### src/rtl/store_buffer_pkg.sv
// Shared sizing constants and index helpers for the store buffer.
// Entry numbers are raw ring indices; age is always measured as an offset from head.
package store_buffer_pkg;

    localparam int SB_ENTRY   = 8;
    localparam int ADDR_WIDTH = 16;
    localparam int DATA_WIDTH = 16;

    localparam int SB_NUM_W = $clog2(SB_ENTRY);
    localparam int SB_CNT_W = SB_NUM_W + 1;

    typedef logic [SB_NUM_W-1:0] sb_num_t;
    typedef logic [SB_CNT_W-1:0] sb_cnt_t;

    localparam sb_cnt_t SB_FULL_CNT = sb_cnt_t'(SB_ENTRY);

    // Age of an entry relative to a base pointer; wraps naturally at SB_ENTRY.
    function automatic sb_num_t sb_offset(input sb_num_t idx, input sb_num_t base);
        return idx - base;
    endfunction

    function automatic sb_cnt_t sb_widen(input sb_num_t v);
        return {1'b0, v};
    endfunction

endpackage

### src/rtl/sb_ptr_ctrl.sv
// Head/commit/tail pointers and occupancy counters of the store buffer ring.
// Decides which of allocate, commit and drain fire each cycle and applies flush rollback.
module sb_ptr_ctrl
    import store_buffer_pkg::*;
(
    input  logic                clk_i,
    input  logic                reset_n_i,
    input  logic                alloc_v_i,
    input  logic                commit_v_i,
    input  logic                cmt_wb_i,
    input  logic                flush_i,
    input  logic                mem_ready_i,
    output logic [SB_NUM_W-1:0] head_o,
    output logic [SB_NUM_W-1:0] cmt_o,
    output logic [SB_NUM_W-1:0] tail_o,
    output logic [SB_CNT_W-1:0] alloc_cnt_o,
    output logic [SB_CNT_W-1:0] cmt_cnt_o,
    output logic [SB_CNT_W-1:0] keep_cnt_o,
    output logic                alloc_fire_o,
    output logic                drain_fire_o,
    output logic                full_o,
    output logic                empty_o,
    output logic                mem_v_o
);

    sb_num_t head_q, head_d;
    sb_num_t cmt_q, cmt_d;
    sb_num_t tail_q, tail_d;
    sb_cnt_t alloc_cnt_q, alloc_cnt_d;
    sb_cnt_t cmt_cnt_q, cmt_cnt_d;

    logic    full;
    logic    empty;
    logic    mem_v;
    logic    alloc_fire;
    logic    commit_fire;
    logic    drain_fire;
    sb_cnt_t keep_cnt;

    always_comb begin
        full        = (alloc_cnt_q == SB_FULL_CNT);
        empty       = (alloc_cnt_q == '0);
        mem_v       = (cmt_cnt_q != '0);

        // Full is judged on registered state only, so a same-cycle drain never frees a slot.
        alloc_fire  = alloc_v_i & ~full & ~flush_i;
        commit_fire = commit_v_i & cmt_wb_i & (cmt_cnt_q < alloc_cnt_q);
        drain_fire  = mem_v & mem_ready_i;

        keep_cnt    = cmt_cnt_q + sb_cnt_t'(commit_fire);

        head_d      = head_q + sb_num_t'(drain_fire);
        cmt_d       = cmt_q + sb_num_t'(commit_fire);
        cmt_cnt_d   = keep_cnt - sb_cnt_t'(drain_fire);

        if (flush_i) begin
            tail_d      = cmt_d;
            alloc_cnt_d = cmt_cnt_d;
        end else begin
            tail_d      = tail_q + sb_num_t'(alloc_fire);
            alloc_cnt_d = alloc_cnt_q + sb_cnt_t'(alloc_fire) - sb_cnt_t'(drain_fire);
        end
    end

    always_ff @(posedge clk_i) begin
        if (!reset_n_i) begin
            head_q      <= '0;
            cmt_q       <= '0;
            tail_q      <= '0;
            alloc_cnt_q <= '0;
            cmt_cnt_q   <= '0;
        end else begin
            head_q      <= head_d;
            cmt_q       <= cmt_d;
            tail_q      <= tail_d;
            alloc_cnt_q <= alloc_cnt_d;
            cmt_cnt_q   <= cmt_cnt_d;
        end
    end

    // The ROB may only retire a store that has been written back and not yet committed.
    assert property (@(posedge clk_i) disable iff (!reset_n_i)
        commit_v_i |-> (cmt_wb_i && (cmt_cnt_q < alloc_cnt_q)));

    assign head_o       = head_q;
    assign cmt_o        = cmt_q;
    assign tail_o       = tail_q;
    assign alloc_cnt_o  = alloc_cnt_q;
    assign cmt_cnt_o    = cmt_cnt_q;
    assign keep_cnt_o   = keep_cnt;
    assign alloc_fire_o = alloc_fire;
    assign drain_fire_o = drain_fire;
    assign full_o       = full;
    assign empty_o      = empty;
    assign mem_v_o      = mem_v;

endmodule

### src/rtl/store_buffer.sv
// Circular buffer of in-flight stores: allocate at dispatch, capture at writeback,
// commit in order, drain committed stores to memory (valid/ready), flush squashes the rest.
module store_buffer
    import store_buffer_pkg::*;
(
    input  logic                  clk_i,
    input  logic                  reset_n_i,
    input  logic                  alloc_v_i,
    output logic [SB_NUM_W-1:0]   alloc_sb_num_o,
    output logic                  full_o,
    input  logic                  wb_v_i,
    input  logic [SB_NUM_W-1:0]   wb_sb_num_i,
    input  logic [ADDR_WIDTH-1:0] wb_addr_i,
    input  logic [DATA_WIDTH-1:0] wb_data_i,
    input  logic                  commit_v_i,
    input  logic                  flush_i,
    output logic [SB_ENTRY-1:0]   sb_wb_vector_o,
    output logic [SB_NUM_W-1:0]   sb_commit_pt_o,
    output logic                  mem_v_o,
    output logic [ADDR_WIDTH-1:0] mem_addr_o,
    output logic [DATA_WIDTH-1:0] mem_data_o,
    input  logic                  mem_ready_i,
    output logic                  empty_o
);

    sb_num_t head;
    sb_num_t cmt;
    sb_num_t tail;
    sb_cnt_t alloc_cnt;
    sb_cnt_t cmt_cnt;
    sb_cnt_t keep_cnt;
    logic    alloc_fire;
    logic    drain_fire;

    logic [SB_ENTRY-1:0]   wb_q, wb_d;
    logic [ADDR_WIDTH-1:0] addr_q [SB_ENTRY];
    logic [ADDR_WIDTH-1:0] addr_d [SB_ENTRY];
    logic [DATA_WIDTH-1:0] data_q [SB_ENTRY];
    logic [DATA_WIDTH-1:0] data_d [SB_ENTRY];

    sb_num_t wb_off;
    logic    wb_accept;

    sb_ptr_ctrl u_ptr (
        .clk_i        (clk_i),
        .reset_n_i    (reset_n_i),
        .alloc_v_i    (alloc_v_i),
        .commit_v_i   (commit_v_i),
        .cmt_wb_i     (wb_q[cmt]),
        .flush_i      (flush_i),
        .mem_ready_i  (mem_ready_i),
        .head_o       (head),
        .cmt_o        (cmt),
        .tail_o       (tail),
        .alloc_cnt_o  (alloc_cnt),
        .cmt_cnt_o    (cmt_cnt),
        .keep_cnt_o   (keep_cnt),
        .alloc_fire_o (alloc_fire),
        .drain_fire_o (drain_fire),
        .full_o       (full_o),
        .empty_o      (empty_o),
        .mem_v_o      (mem_v_o)
    );

    // Only allocated, not-yet-committed entries accept writeback; committed data is final,
    // which also keeps the head store stable while memory stalls.
    always_comb begin
        wb_off    = sb_offset(wb_sb_num_i, head);
        wb_accept = wb_v_i & ~flush_i
                  & (sb_widen(wb_off) < alloc_cnt)
                  & (sb_widen(wb_off) >= cmt_cnt);
    end

    always_comb begin
        wb_d   = wb_q;
        addr_d = addr_q;
        data_d = data_q;

        if (flush_i) begin
            for (int i = 0; i < SB_ENTRY; i++) begin
                if (sb_widen(sb_offset(sb_num_t'(i), head)) >= keep_cnt) begin
                    wb_d[i] = 1'b0;
                end
            end
        end

        if (wb_accept) begin
            wb_d[wb_sb_num_i]   = 1'b1;
            addr_d[wb_sb_num_i] = wb_addr_i;
            data_d[wb_sb_num_i] = wb_data_i;
        end

        if (alloc_fire) begin
            wb_d[tail] = 1'b0;
        end

        if (drain_fire) begin
            wb_d[head] = 1'b0;
        end
    end

    always_ff @(posedge clk_i) begin
        if (!reset_n_i) begin
            wb_q <= '0;
        end else begin
            wb_q <= wb_d;
        end
    end

    // Payload storage carries no reset; validity lives entirely in wb_q and the counters.
    always_ff @(posedge clk_i) begin
        addr_q <= addr_d;
        data_q <= data_d;
    end

    assert property (@(posedge clk_i) disable iff (!reset_n_i)
        (wb_v_i && alloc_fire) |-> (wb_sb_num_i != tail));

    assign alloc_sb_num_o = tail;
    assign sb_commit_pt_o = head;
    assign sb_wb_vector_o = wb_q;
    assign mem_addr_o     = addr_q[head];
    assign mem_data_o     = data_q[head];

endmodule

### config.mk
export PLATFORM = ihp-sg13g2
export DESIGN_NAME = store_buffer
export DESIGN_NICKNAME = d
export VERILOG_FILES = /design/src/rtl/store_buffer_pkg.sv /design/src/rtl/sb_ptr_ctrl.sv /design/src/rtl/store_buffer.sv
export SDC_FILE = /design/constraint.sdc
export NUM_CORES = 1
export LEC_CHECK = 0
export BUFFER_PORTS_ARGS = -buffer_cell sg13g2_buf_2
export CAP_MARGIN = 30
export CORE_MARGIN = 20
export CORE_UTILIZATION = 30
export CTS_CLUSTER_SIZE = 5
export DETAILED_ROUTE_END_ITERATION = 10
export MAX_ROUTING_LAYER = Metal4
export PLACE_DENSITY = 0.54
export SKIP_LAST_GASP = 1
export SYNTH_ARGS = -nofsm -noshare
export SYNTH_HDL_FRONTEND = slang
export SYNTH_SLANG_ARGS = --single-unit
export TNS_END_PERCENT = 1
### constraint.sdc
create_clock -name clk_i -period 1.9 [get_ports clk_i]
set_input_delay 0.095 -clock clk_i [delete_from_list [all_inputs] [get_ports clk_i]]
set_output_delay 0.095 -clock clk_i [all_outputs]
set_load 0.01 [all_outputs]
==> impl_metrics.env, run 1 <==
export IMPL_status="finished with violations"
export IMPL_violations="max-fanout violations"
export IMPL_cpLargestDelayFamily="simple AND/OR/NAND/NOR gates"
export IMPL_synth_top_cell_by_area="dfrbpq_1"
export IMPL_fanout_violations=1
export IMPL_clock_latency_ns=0.31
export IMPL_vias=8830
export IMPL_grt_max_degree=17
export IMPL_fin_area_sq_mm=0.0323
export IMPL_fp_coreArea_sq_mm=0.0837
export IMPL_setup_worst_path_start="u_ptr.cmt_o[2]"
export IMPL_drv_cap=0
export IMPL_h_tree_depth=4
export IMPL_utilization=0.385
export IMPL_ys_seq_elements=281
export IMPL_ioPinCount=91
export IMPL_top_layer="Metal4"
export IMPL_gr_total_overflow=0
export IMPL_layoutNonFillerInstCount=1522
export IMPL_worstPathCellList="mux4_1 -> mux2_1 -> nand2_1 -> nor3_2 -> buf_1 -> nor3_1 -> nor4_1 -> o21ai_1 -> a221oi_1"
export IMPL_synth_ff_type="dfrbpq_1"
export IMPL_internal_power_mw=18.3
export IMPL_rows=76
export IMPL_hold_violations=0
export IMPL_clockBufferDepth=3
export IMPL_start_util=0.305
export IMPL_synth_area_top_cells="dfrbpq_1 (54%), mux2_1 (21%), mux4_1 (9.9%)"
export IMPL_via_per_inst=5.80
export IMPL_crit_slowest_cell="nor3_2"
export IMPL_taps=0
export IMPL_die_w_um=332
export IMPL_grt_first_pass_wirelength_um=75400
export IMPL_synth_top_cell_area_share=0.540
export IMPL_fp_dieH_um=332
export IMPL_finalSetupViolations=0
export IMPL_ir_drop_uv=6930
export IMPL_pwr_share_comb=0.138
export IMPL_rr_startpoint="u_ptr.cmt_o[2]"
export IMPL_crit_path_start_kind="flip-flop"
export IMPL_track_usage=0.0821
export IMPL_cp_required_ns=2.07
export IMPL_grt_pass1_vias=9934
export IMPL_leakagePower_nw=3450
export IMPL_finalSetupTns_ns=0
export IMPL_worstMarginPinSlew_ns=0.327
export IMPL_period_minus_slack_ns=1.83
export IMPL_nFillCells=5020
export IMPL_worstHoldStart="wb_data_i[10]"
export IMPL_seq_power_share=0.478
export IMPL_p_sw_frac=0.179
export IMPL_clock_skew_ns=0.0106
export IMPL_p_per_area_mw_per_mm2=690
export IMPL_fmax_mhz=547
export IMPL_cts_root_buf="buf_16"
export IMPL_final_layout_size_suffix_gt1_frac=0.151
export IMPL_period_share=0.962
export IMPL_yosys_cell_types_count=35
export IMPL_cts_tree="built"
export IMPL_rsz0062_at_grt="yes"
export IMPL_cts_buffers=74
export IMPL_worst_setup_path_type="flip-flop to flip-flop"
export IMPL_clk_pin_slew_worst_paths_ns=0.02
export IMPL_finalWorstSetupSlack_ns=0.0715
export IMPL_metal2_length_um=26100
export IMPL_first_iter_violations=343
export IMPL_placed_cells=1413
export IMPL_yosysMostFrequentCell="mux2_1"
export IMPL_syn_instance_count=1049
export IMPL_p_sw_mw=3.97
export IMPL_port_buffer_count=90
export IMPL_drv_slew=0
export IMPL_holdWs_ns=0.0445
export IMPL_ys_warn_count=1
export IMPL_placedInstanceArea_sq_mm=0.0281
export IMPL_antenna_cells=0
export IMPL_syn2layout_area_growth_pct=26.5
export IMPL_yosys_top_cells_count="mux2_1 (292), dfrbpq_1 (281), buf_1 (70)"
export IMPL_synth_area_per_cell_sq_um=24.3
export IMPL_drc=0
export IMPL_wl_metal4_um=677
export IMPL_gp_congestion=0.607
export IMPL_slowest_delay_ns=0.24
export IMPL_ant_nets=0
export IMPL_drt_pass1_iter_count=4
export IMPL_synthesis_area_sq_mm=0.0255
export IMPL_crit_path_end_kind="flip-flop"
export IMPL_dieArea_sq_mm=0.110
export IMPL_numClockSinks=281
export IMPL_slew_headroom=0.870
export IMPL_metal3_wirelength_um=23100
export IMPL_dp_hpwl_um=36700
export IMPL_hold_class="input port to flip-flop"
export IMPL_ys_seq_area_frac=0.540
export IMPL_arrival_ns=2.00
export IMPL_clkPwrFrac=0.384
export IMPL_total_power_mw=22.3
export IMPL_pre_cts_ws_ns=-0.0241
export IMPL_crit_fanout=7
export IMPL_crit_buf_inv=1
export IMPL_nNetsFinal=1557
export IMPL_drt_wl_total_um=49900
export IMPL_wl_per_cell_um=32.8
export IMPL_antenna_found_initial=0
-- power by group through the flow --
stage / clock network [mW] / registers, mW / logic [mW]
floorplan: 0 / 10.5 / 2.49
CTS: 8.64 / 10.7 / 3.08
global route: 8.91 / 10.8 / 3.33
detailed placement: 0 / 10.7 / 3.04
finish: 8.55 / 10.6 / 3.06
global placement: 0 / 10.7 / 3.02
-- cell families after synthesis --
group	after synthesis	synth area share
xor gates and xnor gates	22	0.0125
muxes	358	0.306
AOI/OAI and AO/OA	89	0.0351
and+or+nand+nor	158	0.0546
other	1	0.000285
buffers and inverters	140	0.0512
DFF	281	0.540
-- metal layers --
layer	GRT usage	up-vias
Metal1	-	4752
Metal2	0.139	3988
Metal3	0.101	90
Metal4	0.00157	0
Metal5	-	-
-- flip-flops by register name (all words and copies together), names as in the netlist --
name and count:
data_q 128, u_ptr.alloc_cnt_o 4, addr_q 128, u_ptr.tail_o 3, u_ptr.cmt_o 3, u_ptr.cmt_cnt_o 4
sb_wb_vector_o 8, u_ptr.head_o 3
-- placed cells by master (no fill, tap or decap), types with 2 or more instances in the layout --
cell	count
nand3_1	9
buf_1	66
nand2_1	21
inv_1	25
mux4_1	66
buf_2	126
xor2_1	5
a22oi_1	8
or2_1	2
o21ai_1	37
buf_16	81
and4_1	4
nand2b_1	11
and2_1	15
nor4_1	7
nor2_1	49
xnor2_1	17
nor2b_1	7
buf_8	5
dfrbpq_1	281
tiehi	281
a221oi_1	12
nand4_1	4
and3_2	3
nor3_2	2
mux2_1	292
nor3_1	19
dlygate4sd3_1	20
buf_4	9
a21oi_1	30
-- repair_timing --
action                     in CTS  in global routing
setup buffers                   0                  6
hold buffers                   19                  1
setup endpoints to repair      25                208
hold endpoints to repair      118                  1
resized for setup               9                 10
pin swaps                       0                  4
-- cell type report --
cell class,count,area (sq um),area share
multi-input cells,627,10400,0.323
clock inverters,1,5.44,0.000169
repair buffers,225,2170,0.0674
clock buffers,82,3700,0.115
tie cells,281,2040,0.0632
flip-flops and latches,281,13800,0.427
inverters,25,138,0.00428
-- worst paths after layout --
check,cells after the start,slack [ns],to
hold reg to reg,1,0.31,data_q[62]
hold / removal,2,0.04,data_q[122]
setup / recovery,9,0.07,sb_wb_vector_o[4]
setup reg to reg,9,0.07,sb_wb_vector_o[4]
(Power assumes the default switching activity.)
==> run 2: changes to the inputs <==
SYNTH_HIERARCHICAL = 1   (was default)
==> run 2 against run 1 <==
  * The run ends with max-fanout violations, negative setup slack unresolved
  * Sequential share of layout area shrank 0.25 points
  * Largest power group unchanged
  * Final cell count is 1.3% higher
  * Synthesized cell count down 1.9%
  * Wire length fell by 0.79%
  * Global-route usage down 0.17 points
  * Die area rose by 1.5%
  * Register-to-register slack worse by 0.18 ns
  * Highest routed layer unchanged
  * Total power decreased by 9.3%
  * Final area is 0.61% higher
  * Sequential power decreased by 9%
  * Combinational power fell by 34%
  * Utilization is 0.58 points lower
==> impl_metrics.env, run 2 <==
export IMPL_synth_mux_area_frac=0.304
export IMPL_metal2_length_um=25500
export IMPL_utilization=0.379
export IMPL_drt_wl_total_um=49500
export IMPL_ys_seq_area_frac=0.531
export IMPL_crit_fanout=5
export IMPL_period_minus_slack_ns=2.01
export IMPL_yosysMostFrequentCell="mux2_1"
export IMPL_finalWorstSetupSlack_ns=-0.110
export IMPL_synthesis_area_sq_mm=0.0259
export IMPL_p_per_area_mw_per_mm2=622
export IMPL_gp_congestion=0.599
export IMPL_fmax_mhz=497
export IMPL_fp_dieH_um=334
export IMPL_synth_compound_area_frac=0.0328
export IMPL_syn2layout_area_growth_pct=25.2
export IMPL_vias=8975
export IMPL_drc=0
export IMPL_worst_setup_path_type="flip-flop to flip-flop"
export IMPL_die_w_um=334
export IMPL_fanout_violations=1
export IMPL_port_buffer_count=90
export IMPL_synth_top_cell_area_share=0.531
export IMPL_drt_pass1_iter_count=4
export IMPL_placedInstanceArea_sq_mm=0.0284
export IMPL_numClockSinks=281
export IMPL_reg2reg_slack_ns=-0.11
export IMPL_yosys_cell_types_count=38
export IMPL_start_util=0.303
export IMPL_fin_area_sq_mm=0.0324
export IMPL_yosys_area_share_simple=0.0556
export IMPL_clock_skew_ns=0.00888
export IMPL_slew_headroom=0.838
export IMPL_final_cell_mix="mux2_1 (294), tiehi (281), dfrbpq_1 (280), buf_2 (122), buf_1 (107)"
export IMPL_synth_area_per_cell_sq_um=25.2
export IMPL_synth_comb_area_leader="multiplexers"
export IMPL_antenna_found_initial=0
export IMPL_rows=77
export IMPL_synth_area_top_cells="dfrbpq_1 (53%), mux2_1 (21%), mux4_1 (9.7%)"
export IMPL_drv_cap=0
export IMPL_nNetsFinal=1577
export IMPL_setup_worst_path_start="u_ptr/cmt_o[0]"
export IMPL_crit_path_start_kind="flip-flop"
export IMPL_yosys_top_cells_count="mux2_1 (295), dfrbpq_1 (281), mux4_1 (66)"
export IMPL_rr_startpoint="u_ptr/cmt_o[0]"
export IMPL_synth_ff_type="dfrbpq_1"
export IMPL_via_per_inst=5.82
export IMPL_r2r_end="sb_wb_vector_o[6]"
export IMPL_wl_per_cell_um=32.1
export IMPL_first_iter_violations=363
export IMPL_dp_hpwl_um=36000
export IMPL_finalSetupViolations=20
export IMPL_violations="max-fanout violations, negative setup slack"
export IMPL_track_usage=0.0803
export IMPL_clock_latency_ns=0.31
export IMPL_clockBufferDepth=3
export IMPL_reg2reg_depth=15
export IMPL_grt_first_pass_wirelength_um=74600
export IMPL_h_tree_depth=4
export IMPL_final_layout_size_suffix_gt1_frac=0.156
export IMPL_leakagePower_nw=3550
export IMPL_grt_max_degree=17
export IMPL_clk_pin_slew_worst_paths_ns=0.02
export IMPL_total_power_mw=20.2
export IMPL_ioPinCount=91
export IMPL_crit_path_end_kind="flip-flop"
export IMPL_pre_cts_ws_ns=-0.183
export IMPL_hold_violations=0
export IMPL_cp_required_ns=2.08
export IMPL_ant_nets=0
export IMPL_hold_class="input port to flip-flop"
export IMPL_gr_total_overflow=0
export IMPL_cts_root_buf="buf_16"
export IMPL_cts_tree="built"
export IMPL_synth_xor_area_frac=0.0106
export IMPL_synth_top_cell_by_area="dfrbpq_1"
export IMPL_rsz0062_at_grt="yes"
export IMPL_ys_warn_count=4
export IMPL_placed_cells=1436
export IMPL_worstMarginPinSlew_ns=0.406
export IMPL_dieArea_sq_mm=0.112
export IMPL_cp_endpoint="sb_wb_vector_o[6]"
export IMPL_drv_slew=0
export IMPL_ys_seq_elements=281
export IMPL_arrival_ns=2.19
export IMPL_metal3_wirelength_um=23500
export IMPL_syn_instance_count=1029
export IMPL_wl_metal4_um=516
export IMPL_period_share=1.06
export IMPL_antenna_cells=0
export IMPL_grt_pass1_vias=10000
export IMPL_fp_coreArea_sq_mm=0.0855
export IMPL_layoutNonFillerInstCount=1542
export IMPL_ir_drop_uv=8060
export IMPL_status="finished with violations"
export IMPL_mostFrequentLayoutCell="mux2_1"
export IMPL_taps=0
export IMPL_cts_buffers=74
-- run 2: cell types whose count changed after synthesis, moves of 6 or more --
cell,change
nor3_1,-9
nor2_1,-16
nor2b_1,+8
buf_1,-7
buf_16,+13
a221oi_1,-8
and2_1,-10
a21oi_1,+6
nand3_1,+15
buf_2,-16
inv_1,-7
-- run 2: kinds of logic after synthesis --
group,after synthesis
AOI/OAI and AO/OA,88
xor gates and xnor gates,19
buffers and inverters,124
DFF,281
muxes,361
other,2
and+or+nand+nor,154
-- run 2: per-stage QoR --
stage                     hold WS [ns]  setup TNS, ns
final                           0.0426         -0.762
after global routing           0.00510         -26.79
after CTS                     0.000230          -1.86
after detailed placement         0.287          -2.52
after global placement           0.286          -1.87
after floorplan                  0.225       -0.00321
-- run 2: how the worst min path moves through the flow --
stage,start,to,cells past startpoint
finish,wb_data_i[3],data_q[51],2
global route,wb_addr_i[15],addr_q[111],2
CTS,wb_data_i[14],data_q[78],2
detailed placement,reset_n_i,u_ptr/tail_o[2],3
global placement,reset_n_i,u_ptr/tail_o[1],3
floorplan,reset_n_i,u_ptr/alloc_cnt_o[2],2
-- run 2: final cells by class --
type                       instances  area [sq um]
sequential                       281         13800
multi-input combinational        622         10500
clock buffer                      82          3700
tie                              281          2040
fill                            5157         53100
timing repair buffer             256          2330
inverter                          19           107
clock inverter                     1          5.44
-- run 2: metal layers --
metal,up-vias,track usage,part of all wire
Metal1,4785,-,-
Metal2,4091,0.136,0.51
Metal5,-,-,0
Metal4,0,0,0.010
Metal3,99,0.100,0.48
-- run 2: critical path, cell delays in order, from the launching register on --
cell and delay [ns]:
dfrbpq_2 0.19, mux4_1 0.21, mux2_2 0.14, nand3_1 0.10
a21o_1 0.14, a22oi_1 0.12, buf_2 0.12, nand2_2 0.06
xnor2_1 0.12, buf_8 0.10, buf_1 0.08, o21ai_1 0.14
nand2b_1 0.11, o21ai_1 0.08, o21ai_1 0.12, a21oi_1 0.07
-- run 2: power breakdown --
group / internal [mW] / total [mW] / switching (mW)
logic: 1.26 / 2.02 / 0.765
registers: 9.32 / 9.64 / 0.324
clock network: 6.21 / 8.52 / 2.31
-- run 2: what timing repair did --
item                       in CTS  in global routing
setup buffers                   4                  7
cloned                          0                  0
hold buffers                   12                  1
setup endpoints to repair      64                256
gates resized for setup        11                 10
pin swaps                       4                 11
hold endpoints to repair       31                  3
==> run 3: changes to the inputs <==
CORE_MARGIN = 24   (was 20)
HOLD_SLACK_MARGIN = 0.15   (was default)
TNS_END_PERCENT = 20   (was 1)
==> run 3 against run 2 <==
  * Critical endpoint unchanged
  * Critical path type unchanged
  * Wire length is 2.0% higher
  * Sequential share of layout area is 0.65 points lower
  * Sequential power hardly changed
  * Clock skew is 0.0091 ns higher
  * Non-clock buffer count is 34 higher
  * Fmax is 3.5% lower
  * The run still ends with max-fanout violations, negative setup slack unresolved
  * Critical path depth stayed put
==> impl_metrics.env, run 3 (synthesis gave the netlist of run 2 again) <==
export IMPL_finalWorstSetupSlack_ns=-0.184
export IMPL_final_layout_size_suffix_gt1_frac=0.162
export IMPL_cts_root_buf="buf_16"
export IMPL_via_per_inst=5.77
export IMPL_seq_power_share=0.477
export IMPL_pwr_share_comb=0.102
export IMPL_hold_class="input port to flip-flop"
export IMPL_clock_latency_ns=0.32
export IMPL_start_util=0.303
export IMPL_dieArea_sq_mm=0.117
export IMPL_slew_headroom=0.879
export IMPL_port_buffer_count=90
export IMPL_placed_cells=1436
export IMPL_wl_metal4_um=510
export IMPL_mostFrequentLayoutCell="mux2_1"
export IMPL_wl_per_cell_um=32.0
export IMPL_fp_dieH_um=342
export IMPL_syn2layout_area_growth_pct=27.1
export IMPL_nNetsFinal=1611
export IMPL_clkPwrFrac=0.422
export IMPL_clk_pin_slew_worst_paths_ns=0.02
export IMPL_dp_hpwl_um=36500
export IMPL_crit_path_start_kind="flip-flop"
export IMPL_taps=0
export IMPL_first_iter_violations=399
export IMPL_vias=9090
export IMPL_antenna_found_initial=0
export IMPL_crit_path_end_kind="flip-flop"
export IMPL_period_share=1.10
export IMPL_clockBufferDepth=3
export IMPL_drt_pass1_iter_count=4
export IMPL_hold_violations=0
export IMPL_ant_nets=0
export IMPL_p_sw_mw=3.42
export IMPL_worst_setup_path_type="flip-flop to flip-flop"
export IMPL_antenna_cells=0
export IMPL_utilization=0.385
export IMPL_period_minus_slack_ns=2.08
export IMPL_clock_skew_ns=0.0180
export IMPL_violations="max-fanout violations, negative setup slack"
export IMPL_holdWs_ns=0.203
export IMPL_finalSetupTns_ns=-1.01
export IMPL_worstPathCellList="mux4_1 -> mux2_1 -> buf_1 -> nand2_1 -> or3_1 -> a22oi_1 -> buf_2 -> nand3_1 -> xnor2_1 -> buf_1 -> o21ai_1 -> and2_1 -> nor4_2 -> o21ai_1 -> a21oi_1"
export IMPL_leakagePower_nw=3540
export IMPL_drv_cap=0
export IMPL_cts_buffers=74
export IMPL_crit_buf_inv=3
export IMPL_cts_tree="built"
export IMPL_fanout_violations=1
export IMPL_final_cell_mix="mux2_1 (295), tiehi (281), dfrbpq_1 (279), buf_2 (136), buf_1 (102)"
export IMPL_drt_wl_total_um=50500
export IMPL_drc=0
export IMPL_ir_drop_uv=9870
export IMPL_crit_cells=15
export IMPL_gp_congestion=0.624
export IMPL_die_w_um=342
export IMPL_rsz0062_at_grt="yes"
export IMPL_cpLargestDelayFamily="simple AND/OR/NAND/NOR gates"
export IMPL_grt_first_pass_wirelength_um=76100
export IMPL_layoutNonFillerInstCount=1576
export IMPL_slowest_delay_ns=0.20
export IMPL_rows=77
export IMPL_total_power_mw=20.2
export IMPL_crit_slowest_cell="dfrbpq_2"
export IMPL_fmax_mhz=480
export IMPL_status="finished with violations"
export IMPL_crit_fanout=4
export IMPL_drv_slew=0
export IMPL_arrival_ns=2.27
export IMPL_numClockSinks=281
export IMPL_metal2_length_um=26100
export IMPL_grt_pass1_vias=10200
export IMPL_gr_total_overflow=0
export IMPL_p_sw_frac=0.169
export IMPL_cp_required_ns=2.08
export IMPL_finalSetupViolations=8
export IMPL_track_usage=0.0782
export IMPL_metal3_wirelength_um=23900
export IMPL_p_per_area_mw_per_mm2=614
export IMPL_fp_coreArea_sq_mm=0.0855
export IMPL_h_tree_depth=4
export IMPL_grt_max_degree=17
export IMPL_ioPinCount=91
export IMPL_worstMarginPinSlew_ns=0.303
export IMPL_internal_power_mw=16.8
export IMPL_reg2reg_depth=15
export IMPL_min_path_cells=5
-- run 3: cell count changes in the layout (fill, tap and decap cells not counted), moves of 2 or more --
cell | previous run | this run
buf_1 | 107 | 102
buf_2 | 122 | 136
buf_8 | 4 | 6
dlygate4sd3_1 | 13 | 36
nand2_1 | 19 | 21
nand2_2 | 3 | 1
-- run 3: power groups by stage --
stage,Clock [mW],Sequential (mW),Combinational [mW]
5_1_grt,8.90,9.73,2.24
2_1_floorplan,0,9.58,1.58
3_5_place_dp,0,9.72,1.99
6_report,8.53,9.65,2.06
4_1_cts,8.65,9.66,2.07
3_3_place_gp,0,9.70,1.98
-- run 3: final timing paths --
check,to,slack [ns],start
max,sb_wb_vector_o[6],-0.18,u_ptr/cmt_o[0]
min,u_ptr/alloc_cnt_o[1],0.20,alloc_v_i
max reg2reg,sb_wb_vector_o[6],-0.18,u_ptr/cmt_o[0]
min reg2reg,addr_q[121],0.31,addr_q[121]
-- run 3: final cells by class --
class	count	area, sq um
fillers	5078	52500
clock buffers	82	3700
tie cells	281	2040
flip-flops and latches	281	13800
inverters	19	109
multi-input cells	622	10500
repair buffers	290	2840
clock inverters	1	5.44
-- run 3: repair_timing --
item / 4_1_cts / 5_1_grt
resized for setup: 16 / 17
pin swaps: 5 / 18
hold endpoints to repair: 264 / 0
hold buffers: 36 / 0
setup buffers: 18 / 12
setup endpoints to repair: 61 / 221
-- run 3: routing by layer --
metal / GRT usage / vias to the layer above / share of wire
Metal5: - / - / 0
Metal4: 0.000181 / 0 / 0.010
Metal3: 0.0989 / 111 / 0.47
Metal2: 0.130 / 4134 / 0.52
Metal1: - / 4845 / -
-- run 3: metrics by stage --
step                setup slack [ns]  area, sq um
floorplan                   -0.00321        28000
global placement              -0.128        28400
detailed placement            -0.206        28400
CTS                           -0.108        32900
global route                  -0.321        33000
finish                        -0.184        33000
-- run 3: worst min-delay path, delay by kind of cell --
family,cells,cell delay (ns)
AO/OA/AOI/OAI,3,0.16
multiplexers,1,0.12
buffers and inverters,1,0.07
